[config.mk]
export PLATFORM = ihp-sg13g2
export DESIGN_NAME = param_stack
export DESIGN_NICKNAME = d
export VERILOG_FILES = /design/src/rtl/param_stack.sv
export SDC_FILE = /design/constraint.sdc
export NUM_CORES = 1
export LEC_CHECK = 0
export BUFFER_PORTS_ARGS = -buffer_cell sg13g2_buf_2
export CAP_MARGIN = 20
export CORE_UTILIZATION = 35
export DETAILED_ROUTE_END_ITERATION = 10
export HOLD_SLACK_MARGIN = 0.1
export MAX_ROUTING_LAYER = Metal4
export PLACE_DENSITY = 0.58
export SLEW_MARGIN = 20
export SYNTH_ARGS = -nofsm -noshare
export SYNTH_HDL_FRONTEND = slang
export SYNTH_SLANG_ARGS = --single-unit
[constraint.sdc]
create_clock -name clk_i -period 4.2 [get_ports clk_i]
set_input_delay 0.84 -clock clk_i [delete_from_list [all_inputs] [get_ports clk_i]]
set_output_delay 0.84 -clock clk_i [all_outputs]
set_load 0.05 [all_outputs]
[src/rtl/param_stack.sv]
// param_stack: parameterised LIFO stack with top/next views and sticky error flags
module param_stack #(
    parameter int WIDTH = 8,
    parameter int DEPTH = 16,
    localparam int CW = $clog2(DEPTH + 1)
) (
    input  logic             clk_i,
    input  logic             rst_ni,
    input  logic             push_i,
    input  logic             pop_i,
    input  logic             swap_i,
    input  logic [WIDTH-1:0] din_i,
    input  logic             clr_err_i,
    output logic [WIDTH-1:0] tos_o,
    output logic [WIDTH-1:0] nos_o,
    output logic [CW-1:0]    count_o,
    output logic             empty_o,
    output logic             full_o,
    output logic             overflow_o,
    output logic             underflow_o
);
    localparam int AW = $clog2(DEPTH);

    logic [WIDTH-1:0] mem_q [DEPTH];
    logic [CW-1:0]    count_q, count_d, cm1, cm2;
    logic             ovf_q, ovf_d, unf_q, unf_d;
    logic             ovf_set, unf_set, wr_en, sw_en, few;
    logic [AW-1:0]    wr_idx, top_idx, nxt_idx;

    assign cm1         = count_q - CW'(1);
    assign cm2         = count_q - CW'(2);
    assign top_idx     = cm1[AW-1:0];
    assign nxt_idx     = cm2[AW-1:0];
    assign empty_o     = count_q == '0;
    assign full_o      = count_q == CW'(DEPTH);
    assign few         = count_q < CW'(2);
    assign count_o     = count_q;
    assign overflow_o  = ovf_q;
    assign underflow_o = unf_q;
    assign tos_o       = empty_o ? '0 : mem_q[top_idx];
    assign nos_o       = few ? '0 : mem_q[nxt_idx];

    // decode push/pop/swap into a write, an exchange, a count change and error events
    always_comb begin
        count_d = count_q;
        wr_en   = 1'b0;
        sw_en   = 1'b0;
        wr_idx  = count_q[AW-1:0];
        ovf_set = 1'b0;
        unf_set = 1'b0;
        if (push_i && pop_i) begin
            wr_en   = 1'b1;
            wr_idx  = empty_o ? '0 : top_idx;
            count_d = empty_o ? CW'(1) : count_q;
        end else if (push_i) begin
            ovf_set = full_o;
            wr_en   = !full_o;
            count_d = full_o ? count_q : count_q + CW'(1);
        end else if (pop_i) begin
            unf_set = empty_o;
            count_d = empty_o ? count_q : cm1;
        end else if (swap_i) begin
            unf_set = few;
            sw_en   = !few;
        end
        ovf_d = (ovf_q && !clr_err_i) || ovf_set;
        unf_d = (unf_q && !clr_err_i) || unf_set;
    end

    // count and sticky flags, cleared by reset
    always_ff @(posedge clk_i) begin
        if (!rst_ni) begin
            count_q <= '0;
            ovf_q   <= 1'b0;
            unf_q   <= 1'b0;
        end else begin
            count_q <= count_d;
            ovf_q   <= ovf_d;
            unf_q   <= unf_d;
        end
    end

    // entry storage, never cleared; writes suppressed while in reset
    always_ff @(posedge clk_i) begin
        if (rst_ni && wr_en) begin
            mem_q[wr_idx] <= din_i;
        end else if (rst_ni && sw_en) begin
            mem_q[top_idx] <= mem_q[nxt_idx];
            mem_q[nxt_idx] <= mem_q[top_idx];
        end
    end
endmodule

==> impl_metrics.env, run 1 <==
export IMPL_status="complete, but fails checks"
export IMPL_violations="fanout limit"
export IMPL_cts_num_sinks=135
export IMPL_yosys_warnings=1
export IMPL_switching_share=0.300
export IMPL_cpMostUsedCell="buf_1"
export IMPL_postCtsSetupBuffers=0
export IMPL_power_density_mw_per_mm2=315
export IMPL_crit_fanout=8
export IMPL_p_int_mw=4.20
export IMPL_wirelength_um=42000
export IMPL_crit_type="reg -> out"
export IMPL_skew_ns=0.00684
export IMPL_io_buffers=38
export IMPL_fmax_mhz=301
export IMPL_endpoint_kind="output port"
export IMPL_maxCapViolCount=0
export IMPL_cpMaxStageDelayCell="buf_1"
export IMPL_worstSkewPairLatency_ns=0.37
export IMPL_die_x_um=254
export IMPL_hold_start="mem_q[6][0]$_DFFE_PP_"
export IMPL_syn_inst=1036
export IMPL_hp_class="reg -> reg"
export IMPL_seq_area_frac_synth=0.394
export IMPL_critPathMaxStageDelay_ns=0.26
export IMPL_tightest_slew_ns=0.878
export IMPL_io_pins=39
export IMPL_grt_pass1_wl_um=62600
export IMPL_cp_data_arrival_time_ns=2.48
export IMPL_min_period_over_period=0.791
export IMPL_remaining_drc_errors=0
export IMPL_synth_most_common_cell="nand2_1"
export IMPL_ir_worst_vdd_mv=8.43
export IMPL_fill_cells=2944
export IMPL_start_kind="flip-flop"
export IMPL_n_tap_cell=0
export IMPL_cp_num_buf_inv=6
export IMPL_setup_viol=0
export IMPL_fin_util=0.405
export IMPL_nets=1262
export IMPL_worstPathCellList="buf_1, buf_1, buf_1, buf_1, buf_1, mux4_1, mux4_1, and2_1, buf_2"
export IMPL_drt_iter0_drc=535
export IMPL_rows=57
export IMPL_reg2reg_from="count_o[0]$_SDFFE_PN0P_"
export IMPL_coreArea_mm2=0.0471
export IMPL_ant_nets=0
export IMPL_antenna_found_initial=0
export IMPL_p_sw_mw=1.80
export IMPL_synth_area_leaders="dfrbpq_1 (39%), mux4_1 (11%), a22oi_1 (9.3%)"
export IMPL_power_share_clock=0.273
export IMPL_synth_seq_cells=135
export IMPL_synth_top_area_frac=0.394
export IMPL_holdWs_ns=0.295
export IMPL_slew_headroom=0.650
export IMPL_final_cells=1253
export IMPL_power_leakage_nw=1840
export IMPL_drv_fanout=1
export IMPL_cts_hold_buffers=0
export IMPL_cts_root_buf="buf_8"
export IMPL_gp_congestion=0.614
export IMPL_post_dp_cell_area_mm2=0.0175
export IMPL_ys_types=39
export IMPL_ys_top_cells_by_count="nand2_1 (196), a22oi_1 (144), dfrbpq_1 (135)"
export IMPL_vias=8352
export IMPL_dr_pass1_iters=5
export IMPL_fin_setup_tns_ns=0
export IMPL_synthFlopType="dfrbpq_1"
export IMPL_yosysTopAreaCell="dfrbpq_1"
export IMPL_track_usage=0.119
export IMPL_period_minus_slack_ns=3.32
export IMPL_cp_startpoint="count_o[0]$_SDFFE_PN0P_"
export IMPL_final_area_mm2=0.0191
export IMPL_dp_cells=1197
export IMPL_crit_required_ns=3.36
export IMPL_area_delta_synth_final_pct=13.4
export IMPL_dieArea_mm2=0.0646
export IMPL_share_seq_of_total_power=0.433
export IMPL_start_util=0.357
export IMPL_pwr_share_comb=0.294
export IMPL_grt_max_degree=17
export IMPL_ctsLongestPathBuffers=3
export IMPL_viasPerCell=6.67
export IMPL_synth_area_mm2=0.0168
export IMPL_dp_hpwl_um=33100
export IMPL_h_tree_depth=5
export IMPL_drv_slew=0
export IMPL_grt_remaining_overflow=0
export IMPL_die_height_um=254
export IMPL_clk_pin_slew_ns=0.02
export IMPL_rsz0062_at_grt="false"
export IMPL_postCtsResizedCells=0
export IMPL_tritoncts="done"
export IMPL_wl_per_cell_um=33.6
export IMPL_drive_above_1_share=0.105
export IMPL_postSynthAreaPerCell_um2=16.2
export IMPL_hold_viol_final=0
export IMPL_cp_top_family="buffers and inverters"
export IMPL_grt_pass1_vias=8268
export IMPL_num_antenna_cells=0
export IMPL_cts_buffers_inserted=49
-- registers in the layout (all words and copies together) (netlist names) --
| name | flops |
|---|---|
| mem_q | 128 |
| count_o | 5 |
| overflow_o | 1 |
| underflow_o | 1 |
-- stage by stage --
step,worst slack [ns],power (mW)
after detailed placement,1.21,4.37
after floorplan,1.73,3.87
after global routing,0.732,6.27
after CTS,0.865,6.01
after global placement,1.21,4.36
final,0.878,6.01
-- power groups by stage --
stage          combinational (mW)  clock, mW  sequential (mW)
2_1_floorplan                1.35          0             2.52
3_3_place_gp                 1.75          0             2.61
3_5_place_dp                 1.75          0             2.61
4_1_cts                      1.76       1.64             2.60
5_1_grt                      1.92       1.71             2.64
6_report                     1.77       1.64             2.60
-- cell type report --
| class | instances | area, um2 | share of cell area |
|---|---|---|---|
| Clock buffer | 49 | 1500 | 0.0790 |
| Clock inverter | 7 | 38.1 | 0.00200 |
| Inverter | 59 | 327 | 0.0171 |
| Multi-Input combinational cell | 728 | 8500 | 0.446 |
| Sequential cell | 135 | 6610 | 0.347 |
| Tie cell | 135 | 980 | 0.0514 |
| Timing Repair Buffer | 140 | 1090 | 0.0570 |
-- worst reg2reg max path, stage delays in order, from the launching register on --
cell and delay (ns):
dfrbpq_1 0.21, buf_1 0.22, buf_1 0.22, buf_1 0.23, buf_1 0.26, buf_1 0.25, mux4_1 0.22, mux4_1 0.26
buf_1 0.20, buf_1 0.23, a22oi_1 0.13, nand2_1 0.07
-- metal layers --
layer   GRT usage  wire (um)
Metal2      0.209      21000
Metal3      0.140      19100
Metal4   0.000872       1890
Metal5          -          0
-- cells in the final DEF (no fill, tap or decap), drive strengths merged, types with 4 or more instances in the layout --
| cell type | n |
|---|---|
| or2 | 8 |
| nor2b | 9 |
| a21oi | 38 |
| and3 | 8 |
| nand2 | 199 |
| tiehi | 135 |
| nand2b | 33 |
| mux4 | 47 |
| nor3 | 14 |
| dfrbpq | 135 |
| o21ai | 68 |
| and4 | 4 |
| buf | 189 |
| nand3 | 18 |
| mux2 | 34 |
| nand4 | 4 |
| a221oi | 8 |
| inv | 66 |
| and2 | 27 |
| nor2 | 43 |
| nor4 | 9 |
| a22oi | 144 |
| a21o | 7 |
-- logic make-up (layout without fill, tap and decap cells) --
| kind of cell | after synthesis | after routing | share of synthesized area |
|---|---|---|---|
| AOI/OAI and AO/OA | 265 | 265 | 0.169 |
| xor gates and xnor gates | 3 | 3 | 0.00259 |
| buffers and inverters | 172 | 255 | 0.0997 |
| DFF | 135 | 135 | 0.394 |
| muxes | 81 | 81 | 0.143 |
| other | 1 | 135 | 0.000432 |
| and+or+nand+nor | 379 | 379 | 0.191 |
-- worst paths after layout --
| path | to | slack [ns] | cells past startpoint |
|---|---|---|---|
| worst min register to register | mem_q[6][0]$_DFFE_PP_ | 0.30 | 2 |
| worst max-delay path | tos_o[4] | 0.88 | 9 |
| worst min-delay path | mem_q[6][0]$_DFFE_PP_ | 0.30 | 2 |
| worst max register to register | mem_q[7][4]$_DFFE_PP_ | 1.56 | 11 |
Note: power is estimated with default switching activity, not from simulation.
==> run 2, diff against run 1 <==
- ABC_AREA: default -> 1
- PLACE_DENSITY: 0.58 -> 0.59
- clock period: 4.2 -> 3 ns (I/O delays scaled with it)
==> run 2 against run 1 <==
  * Global-route usage up 2.2 points
  * Critical path depth up 1
  * Power up 50%
  * Clock power up 41%
  * Largest power group unchanged
  * The flow still finishes with violations (fanout limit)
  * Worst hold slack better by 0.0029 ns
==> impl_metrics.env, run 2 <==
export IMPL_grt_remaining_overflow=0
export IMPL_start_util=0.353
export IMPL_cts_buffers_inserted=49
export IMPL_drt_iter0_drc=904
export IMPL_h_tree_depth=5
export IMPL_status="complete, but fails checks"
export IMPL_final_cells=1875
export IMPL_synth_mux_area_frac=0
export IMPL_crit_required_ns=2.40
export IMPL_ys_top_cells_by_count="nand2_1 (707), nand3_1 (262), dfrbpq_1 (135)"
export IMPL_power_mw=9.00
export IMPL_nets=1884
export IMPL_grt_max_degree=17
export IMPL_whs_endpoint="overflow_o$_SDFF_PN0_"
export IMPL_crit_type="reg -> out"
export IMPL_ys_types=27
export IMPL_hold_viol_final=0
export IMPL_die_x_um=267
export IMPL_viasPerCell=6.17
export IMPL_fill_cells=3588
export IMPL_grt_pass1_wl_um=81800
export IMPL_wl_per_cell_um=29.6
export IMPL_post_dp_cell_area_mm2=0.0200
export IMPL_r2r_end="mem_q[6][2]$_DFFE_PP_"
export IMPL_grt_pass1_vias=11091
export IMPL_slew_headroom=0.788
export IMPL_remaining_drc_errors=0
export IMPL_clk_pin_slew_ns=0.03
export IMPL_yosys_warnings=1
export IMPL_vias=11568
export IMPL_area_delta_synth_final_pct=14.3
export IMPL_synth_area_mm2=0.0188
export IMPL_final_cell_mix="nand2_1 (706), nand3_1 (262), buf_1 (153)"
export IMPL_setup_ws_ns=0.0768
export IMPL_drv_fanout=1
export IMPL_dp_hpwl_um=43200
export IMPL_cts_num_sinks=135
export IMPL_regArea_mm2=0.00661
export IMPL_num_antenna_cells=0
export IMPL_track_usage=0.140
export IMPL_synth_comb_area_leader="simple AND/OR/NAND/NOR gates"
export IMPL_antenna_found_initial=0
export IMPL_synth_most_common_cell="nand2_1"
export IMPL_rows=61
export IMPL_synth_top_area_frac=0.351
export IMPL_io_buffers=38
export IMPL_setup_viol=0
export IMPL_seq_area_frac_synth=0.351
export IMPL_n_tap_cell=0
export IMPL_hp_class="reg -> reg"
export IMPL_synth_area_leaders="dfrbpq_1 (35%), nand2_1 (27%), nand3_1 (13%)"
export IMPL_synth_seq_cells=135
export IMPL_dr_pass1_iters=7
export IMPL_drv_slew=0
export IMPL_dp_cells=1819
export IMPL_cts_root_buf="buf_8"
export IMPL_dieArea_mm2=0.0713
export IMPL_cts_hold_buffers=0
export IMPL_post_place_ws_ns=0.404
export IMPL_synthFlopType="dfrbpq_1"
export IMPL_die_height_um=267
export IMPL_fin_util=0.404
export IMPL_postCtsResizedCells=0
export IMPL_cp_data_arrival_time_ns=2.32
export IMPL_hold_depth=2
export IMPL_skew_ns=0.0278
export IMPL_wirelength_um=55500
export IMPL_synth_simple_area_share=0.479
export IMPL_worstSkewPairLatency_ns=0.39
export IMPL_rsz0062_at_grt="true"
export IMPL_period_minus_slack_ns=2.92
export IMPL_syn_inst=1603
export IMPL_synth_compound_area_frac=0.0710
export IMPL_postCtsSetupBuffers=0
export IMPL_power_density_mw_per_mm2=418
export IMPL_io_pins=39
export IMPL_gp_congestion=0.685
export IMPL_final_area_mm2=0.0215
export IMPL_multi_input_area_mm2=0.0104
export IMPL_largest_reg_flops=128
export IMPL_reg2reg_from="count_o[0]$_SDFFE_PN0P_"
export IMPL_maxCapViolCount=0
export IMPL_regMostFlops="mem_q"
export IMPL_endpoint_kind="output port"
export IMPL_power_leakage_nw=2050
export IMPL_start_kind="flip-flop"
export IMPL_drive_above_1_share=0.0821
export IMPL_min_period_over_period=0.974
export IMPL_violations="fanout limit"
export IMPL_synth_xor_area_frac=0.00385
export IMPL_r2r_slack_ns=0.47
export IMPL_hold_start="overflow_o$_SDFF_PN0_"
export IMPL_ant_nets=0
export IMPL_fmax_mhz=342
export IMPL_crit_fanout=8
export IMPL_layout_commonest_cell="nand2_1"
export IMPL_tritoncts="done"
export IMPL_reg2regPathDepth=16
export IMPL_yosysTopAreaCell="dfrbpq_1"
export IMPL_tightest_slew_ns=0.531
export IMPL_ir_worst_vdd_mv=18.1
export IMPL_coreArea_mm2=0.0533
export IMPL_ctsLongestPathBuffers=3
export IMPL_postSynthAreaPerCell_um2=11.8
run 2: cell types whose count changed after synthesis, moves of 23 or more:
cell / before / now
nand2b_1: 31 / 8
nand3_1: 18 / 262
o21ai_1: 68 / 16
and2_1: 27 / 1
a21oi_1: 17 / 51
mux4_1: 47 / 0
nand2_1: 196 / 707
mux2_1: 34 / 0
nand2_2: 3 / 26
nor2_1: 40 / 83
a22oi_1: 144 / 66
run 2: critical path, cell delays in order, from the launching register on:
cell and delay [ns]:
dfrbpq_1 0.28, buf_1 0.18, inv_2 0.05, buf_1 0.24, nand2_1 0.39, nor2b_1 0.12
nor3_1 0.08, nand2_1 0.06, nand3_1 0.19, a21oi_1 0.17, buf_2 0.19
run 2: final cells by class:
| type | instances | area share |
|---|---|---|
| Tie cell | 135 | 0.0455 |
| Clock buffer | 49 | 0.0699 |
| Clock inverter | 7 | 0.00177 |
| Sequential cell | 135 | 0.307 |
| Multi-Input combinational cell | 1280 | 0.485 |
| Timing Repair Buffer | 199 | 0.0710 |
| Inverter | 70 | 0.0198 |
run 2: power by group:
part           switching [mW]  internal [mW]  total (mW)
clock                   0.728           1.59        2.32
sequential              0.523           3.42        3.94
combinational            1.93          0.805        2.74
total                    3.18           5.82        9.00
run 2: cell families (layout without fill, tap and decap cells):
kind of cell    Yosys count  in the layout
simple gates           1141           1141
flops                   135            135
buf+inv                 187            325
xor+xnor                  5              5
other cells               1            135
compound gates          134            134
run 2: how the worst max path moves through the flow:
| stage | startpoint | end | slack, ns | depth (start not counted) |
|---|---|---|---|---|
| 3_3_place_gp | rst_ni | mem_q[13][7]$_DFFE_PP_ | 0.39 | 12 |
| 3_5_place_dp | rst_ni | mem_q[3][5]$_DFFE_PP_ | 0.40 | 12 |
| 6_report | count_o[0]$_SDFFE_PN0P_ | nos_o[6] | 0.08 | 10 |
| 4_1_cts | count_o[0]$_SDFFE_PN0P_ | nos_o[5] | 0.12 | 11 |
| 2_1_floorplan | count_o[1]$_SDFFE_PN0P_ | tos_o[5] | 0.85 | 12 |
| 5_1_grt | count_o[0]$_SDFFE_PN0P_ | nos_o[6] | -0.02 | 10 |
run 2: per-stage QoR:
step | TNS (ns) | hold slack, ns
global route | -0.0200 | 0.325
finish | 0 | 0.298
CTS | 0 | 0.307
global placement | 0 | 0.293
floorplan | 0 | 0.280
detailed placement | 0 | 0.297
run 2: per-layer routing:
layer	wire length, um	vias to the layer above	GRT usage
Metal1	-	5704	-
Metal2	24400	5308	0.232
Metal4	4580	0	0.00714
Metal5	0	-	-
Metal3	26600	556	0.172
==> run 3, diff against run 2 <==
- ABC_AREA: 1 -> 0
- PLACE_DENSITY: 0.59 -> 0.6
==> run 3 against run 2 <==
  * The flow still finishes with violations (fanout limit)
  * Clock skew is 0.019 ns lower
  * Largest power group unchanged
  * Worst setup slack improved by 0.081 ns
  * Critical path type unchanged
  * Clock power is essentially flat
==> impl_metrics.env, run 3 (synthesis gave the netlist of run 1 again) <==
export IMPL_tritoncts="done"
export IMPL_layout_commonest_cell="nand2_1"
export IMPL_hold_depth=2
export IMPL_period_minus_slack_ns=2.84
export IMPL_slew_headroom=0.646
export IMPL_drive_above_1_share=0.106
export IMPL_crit_required_ns=2.40
export IMPL_postCtsSetupBuffers=0
export IMPL_drt_iter0_drc=513
export IMPL_hp_class="reg -> reg"
export IMPL_start_util=0.357
export IMPL_clk_pin_slew_ns=0.02
export IMPL_dr_pass1_iters=5
export IMPL_num_antenna_cells=0
export IMPL_largest_reg_flops=128
export IMPL_rsz0062_at_grt="false"
export IMPL_cts_root_buf="buf_8"
export IMPL_min_period_over_period=0.947
export IMPL_antenna_found_initial=0
export IMPL_postCtsResizedCells=0
export IMPL_rows=57
export IMPL_n_tap_cell=0
export IMPL_reg2reg_from="count_o[2]$_SDFFE_PN0P_"
export IMPL_regMostFlops="mem_q"
export IMPL_viasPerCell=6.57
export IMPL_ir_worst_vdd_mv=13.3
export IMPL_drv_slew=0
export IMPL_power_leakage_nw=1850
export IMPL_violations="fanout limit"
export IMPL_ant_nets=0
export IMPL_top_layer="Metal4"
export IMPL_final_area_mm2=0.0191
export IMPL_post_place_ws_ns=0.461
export IMPL_die_x_um=254
export IMPL_vias=8283
export IMPL_grt_pass1_wl_um=60800
export IMPL_worstSkewPairLatency_ns=0.37
export IMPL_power_density_mw_per_mm2=437
export IMPL_wirelength_um=40200
export IMPL_h_tree_depth=5
export IMPL_drv_fanout=1
export IMPL_maxCapViolCount=0
export IMPL_cts_hold_buffers=0
export IMPL_remaining_drc_errors=0
export IMPL_hold_start="mem_q[10][0]$_DFFE_PP_"
export IMPL_grt_pass1_vias=8378
export IMPL_coreArea_mm2=0.0471
export IMPL_power_mw=8.34
export IMPL_whs_endpoint="mem_q[10][0]$_DFFE_PP_"
export IMPL_skew_ns=0.00897
export IMPL_crit_fanout=7
export IMPL_dp_hpwl_um=32000
export IMPL_fmax_mhz=352
export IMPL_fin_setup_tns_ns=0
export IMPL_setup_ws_ns=0.158
export IMPL_dp_cells=1204
export IMPL_io_pins=39
export IMPL_area_delta_synth_final_pct=13.7
export IMPL_crit_type="reg -> out"
export IMPL_fill_cells=2900
export IMPL_dieArea_mm2=0.0646
export IMPL_wl_per_cell_um=31.9
export IMPL_io_buffers=38
export IMPL_grt_remaining_overflow=0
export IMPL_endpoint_kind="output port"
export IMPL_start_kind="flip-flop"
export IMPL_wl_metal3_um=18600
export IMPL_hold_viol_final=0
export IMPL_nets=1269
export IMPL_final_cells=1260
export IMPL_tightest_slew_ns=0.888
export IMPL_die_height_um=254
export IMPL_status="complete, but fails checks"
export IMPL_cts_num_sinks=135
export IMPL_final_cell_mix="nand2_1 (196), a22oi_1 (144), dfrbpq_1 (135), tiehi (135), buf_1 (106)"
export IMPL_gp_congestion=0.593
export IMPL_cts_buffers_inserted=49
export IMPL_r2r_end="mem_q[13][4]$_DFFE_PP_"
export IMPL_wl_metal2_um=19500
export IMPL_reg2regPathDepth=9
export IMPL_setup_viol=0
export IMPL_wl_metal4_um=2080
export IMPL_cp_data_arrival_time_ns=2.24
export IMPL_grt_max_degree=17
export IMPL_ctsLongestPathBuffers=3
export IMPL_r2r_slack_ns=0.66
export IMPL_track_usage=0.114
export IMPL_post_dp_cell_area_mm2=0.0176
[run 3: final cells by class]
cell class	count	area, um2	share of cell area
inverter	59	327	0.0171
multi-input combinational	728	8500	0.445
sequential	135	6610	0.346
tie	135	980	0.0513
timing repair buffer	147	1140	0.0597
clock inverter	7	38.1	0.00199
clock buffer	49	1500	0.0787
[run 3: how the worst max path moves through the flow]
stage	end	depth (start not counted)	startpoint	slack (ns)
6_report	tos_o[6]	7	count_o[1]$_SDFFE_PN0P_	0.16
5_1_grt	tos_o[6]	7	count_o[1]$_SDFFE_PN0P_	0.007
4_1_cts	tos_o[0]	8	count_o[0]$_SDFFE_PN0P_	0.07
3_5_place_dp	mem_q[13][4]$_DFFE_PP_	10	pop_i	0.46
3_3_place_gp	mem_q[13][7]$_DFFE_PP_	9	pop_i	0.48
2_1_floorplan	tos_o[7]	9	count_o[1]$_SDFFE_PN0P_	0.77
[run 3: report_power, final]
group          internal (mW)  switching, mW  total (mW)
logic                   1.01           1.38        2.39
registers               3.29          0.371        3.67
clock network           1.59          0.701        2.29
[run 3: per-layer routing]
metal / global-route usage / vias to the layer above
Metal5: - / -
Metal4: 0.00510 / 0
Metal3: 0.137 / 284
Metal2: 0.192 / 3866
Metal1: - / 4133
[run 3: worst max-delay path: stages, from the launching register on]
cell	delay [ns]
dfrbpq_1	0.27
buf_1	0.20
buf_1	0.23
buf_1	0.33
mux4_1	0.32
mux4_1	0.28
and2_1	0.12
buf_2	0.14
[run 3: metrics by stage]
stage | util | hold WS [ns]
after floorplan | - | 0.269
after global placement | 0.373 | 0.287
after detailed placement | 0.373 | 0.292
after CTS | 0.406 | 0.300
after global routing | 0.406 | 0.318
final | 0.406 | 0.298
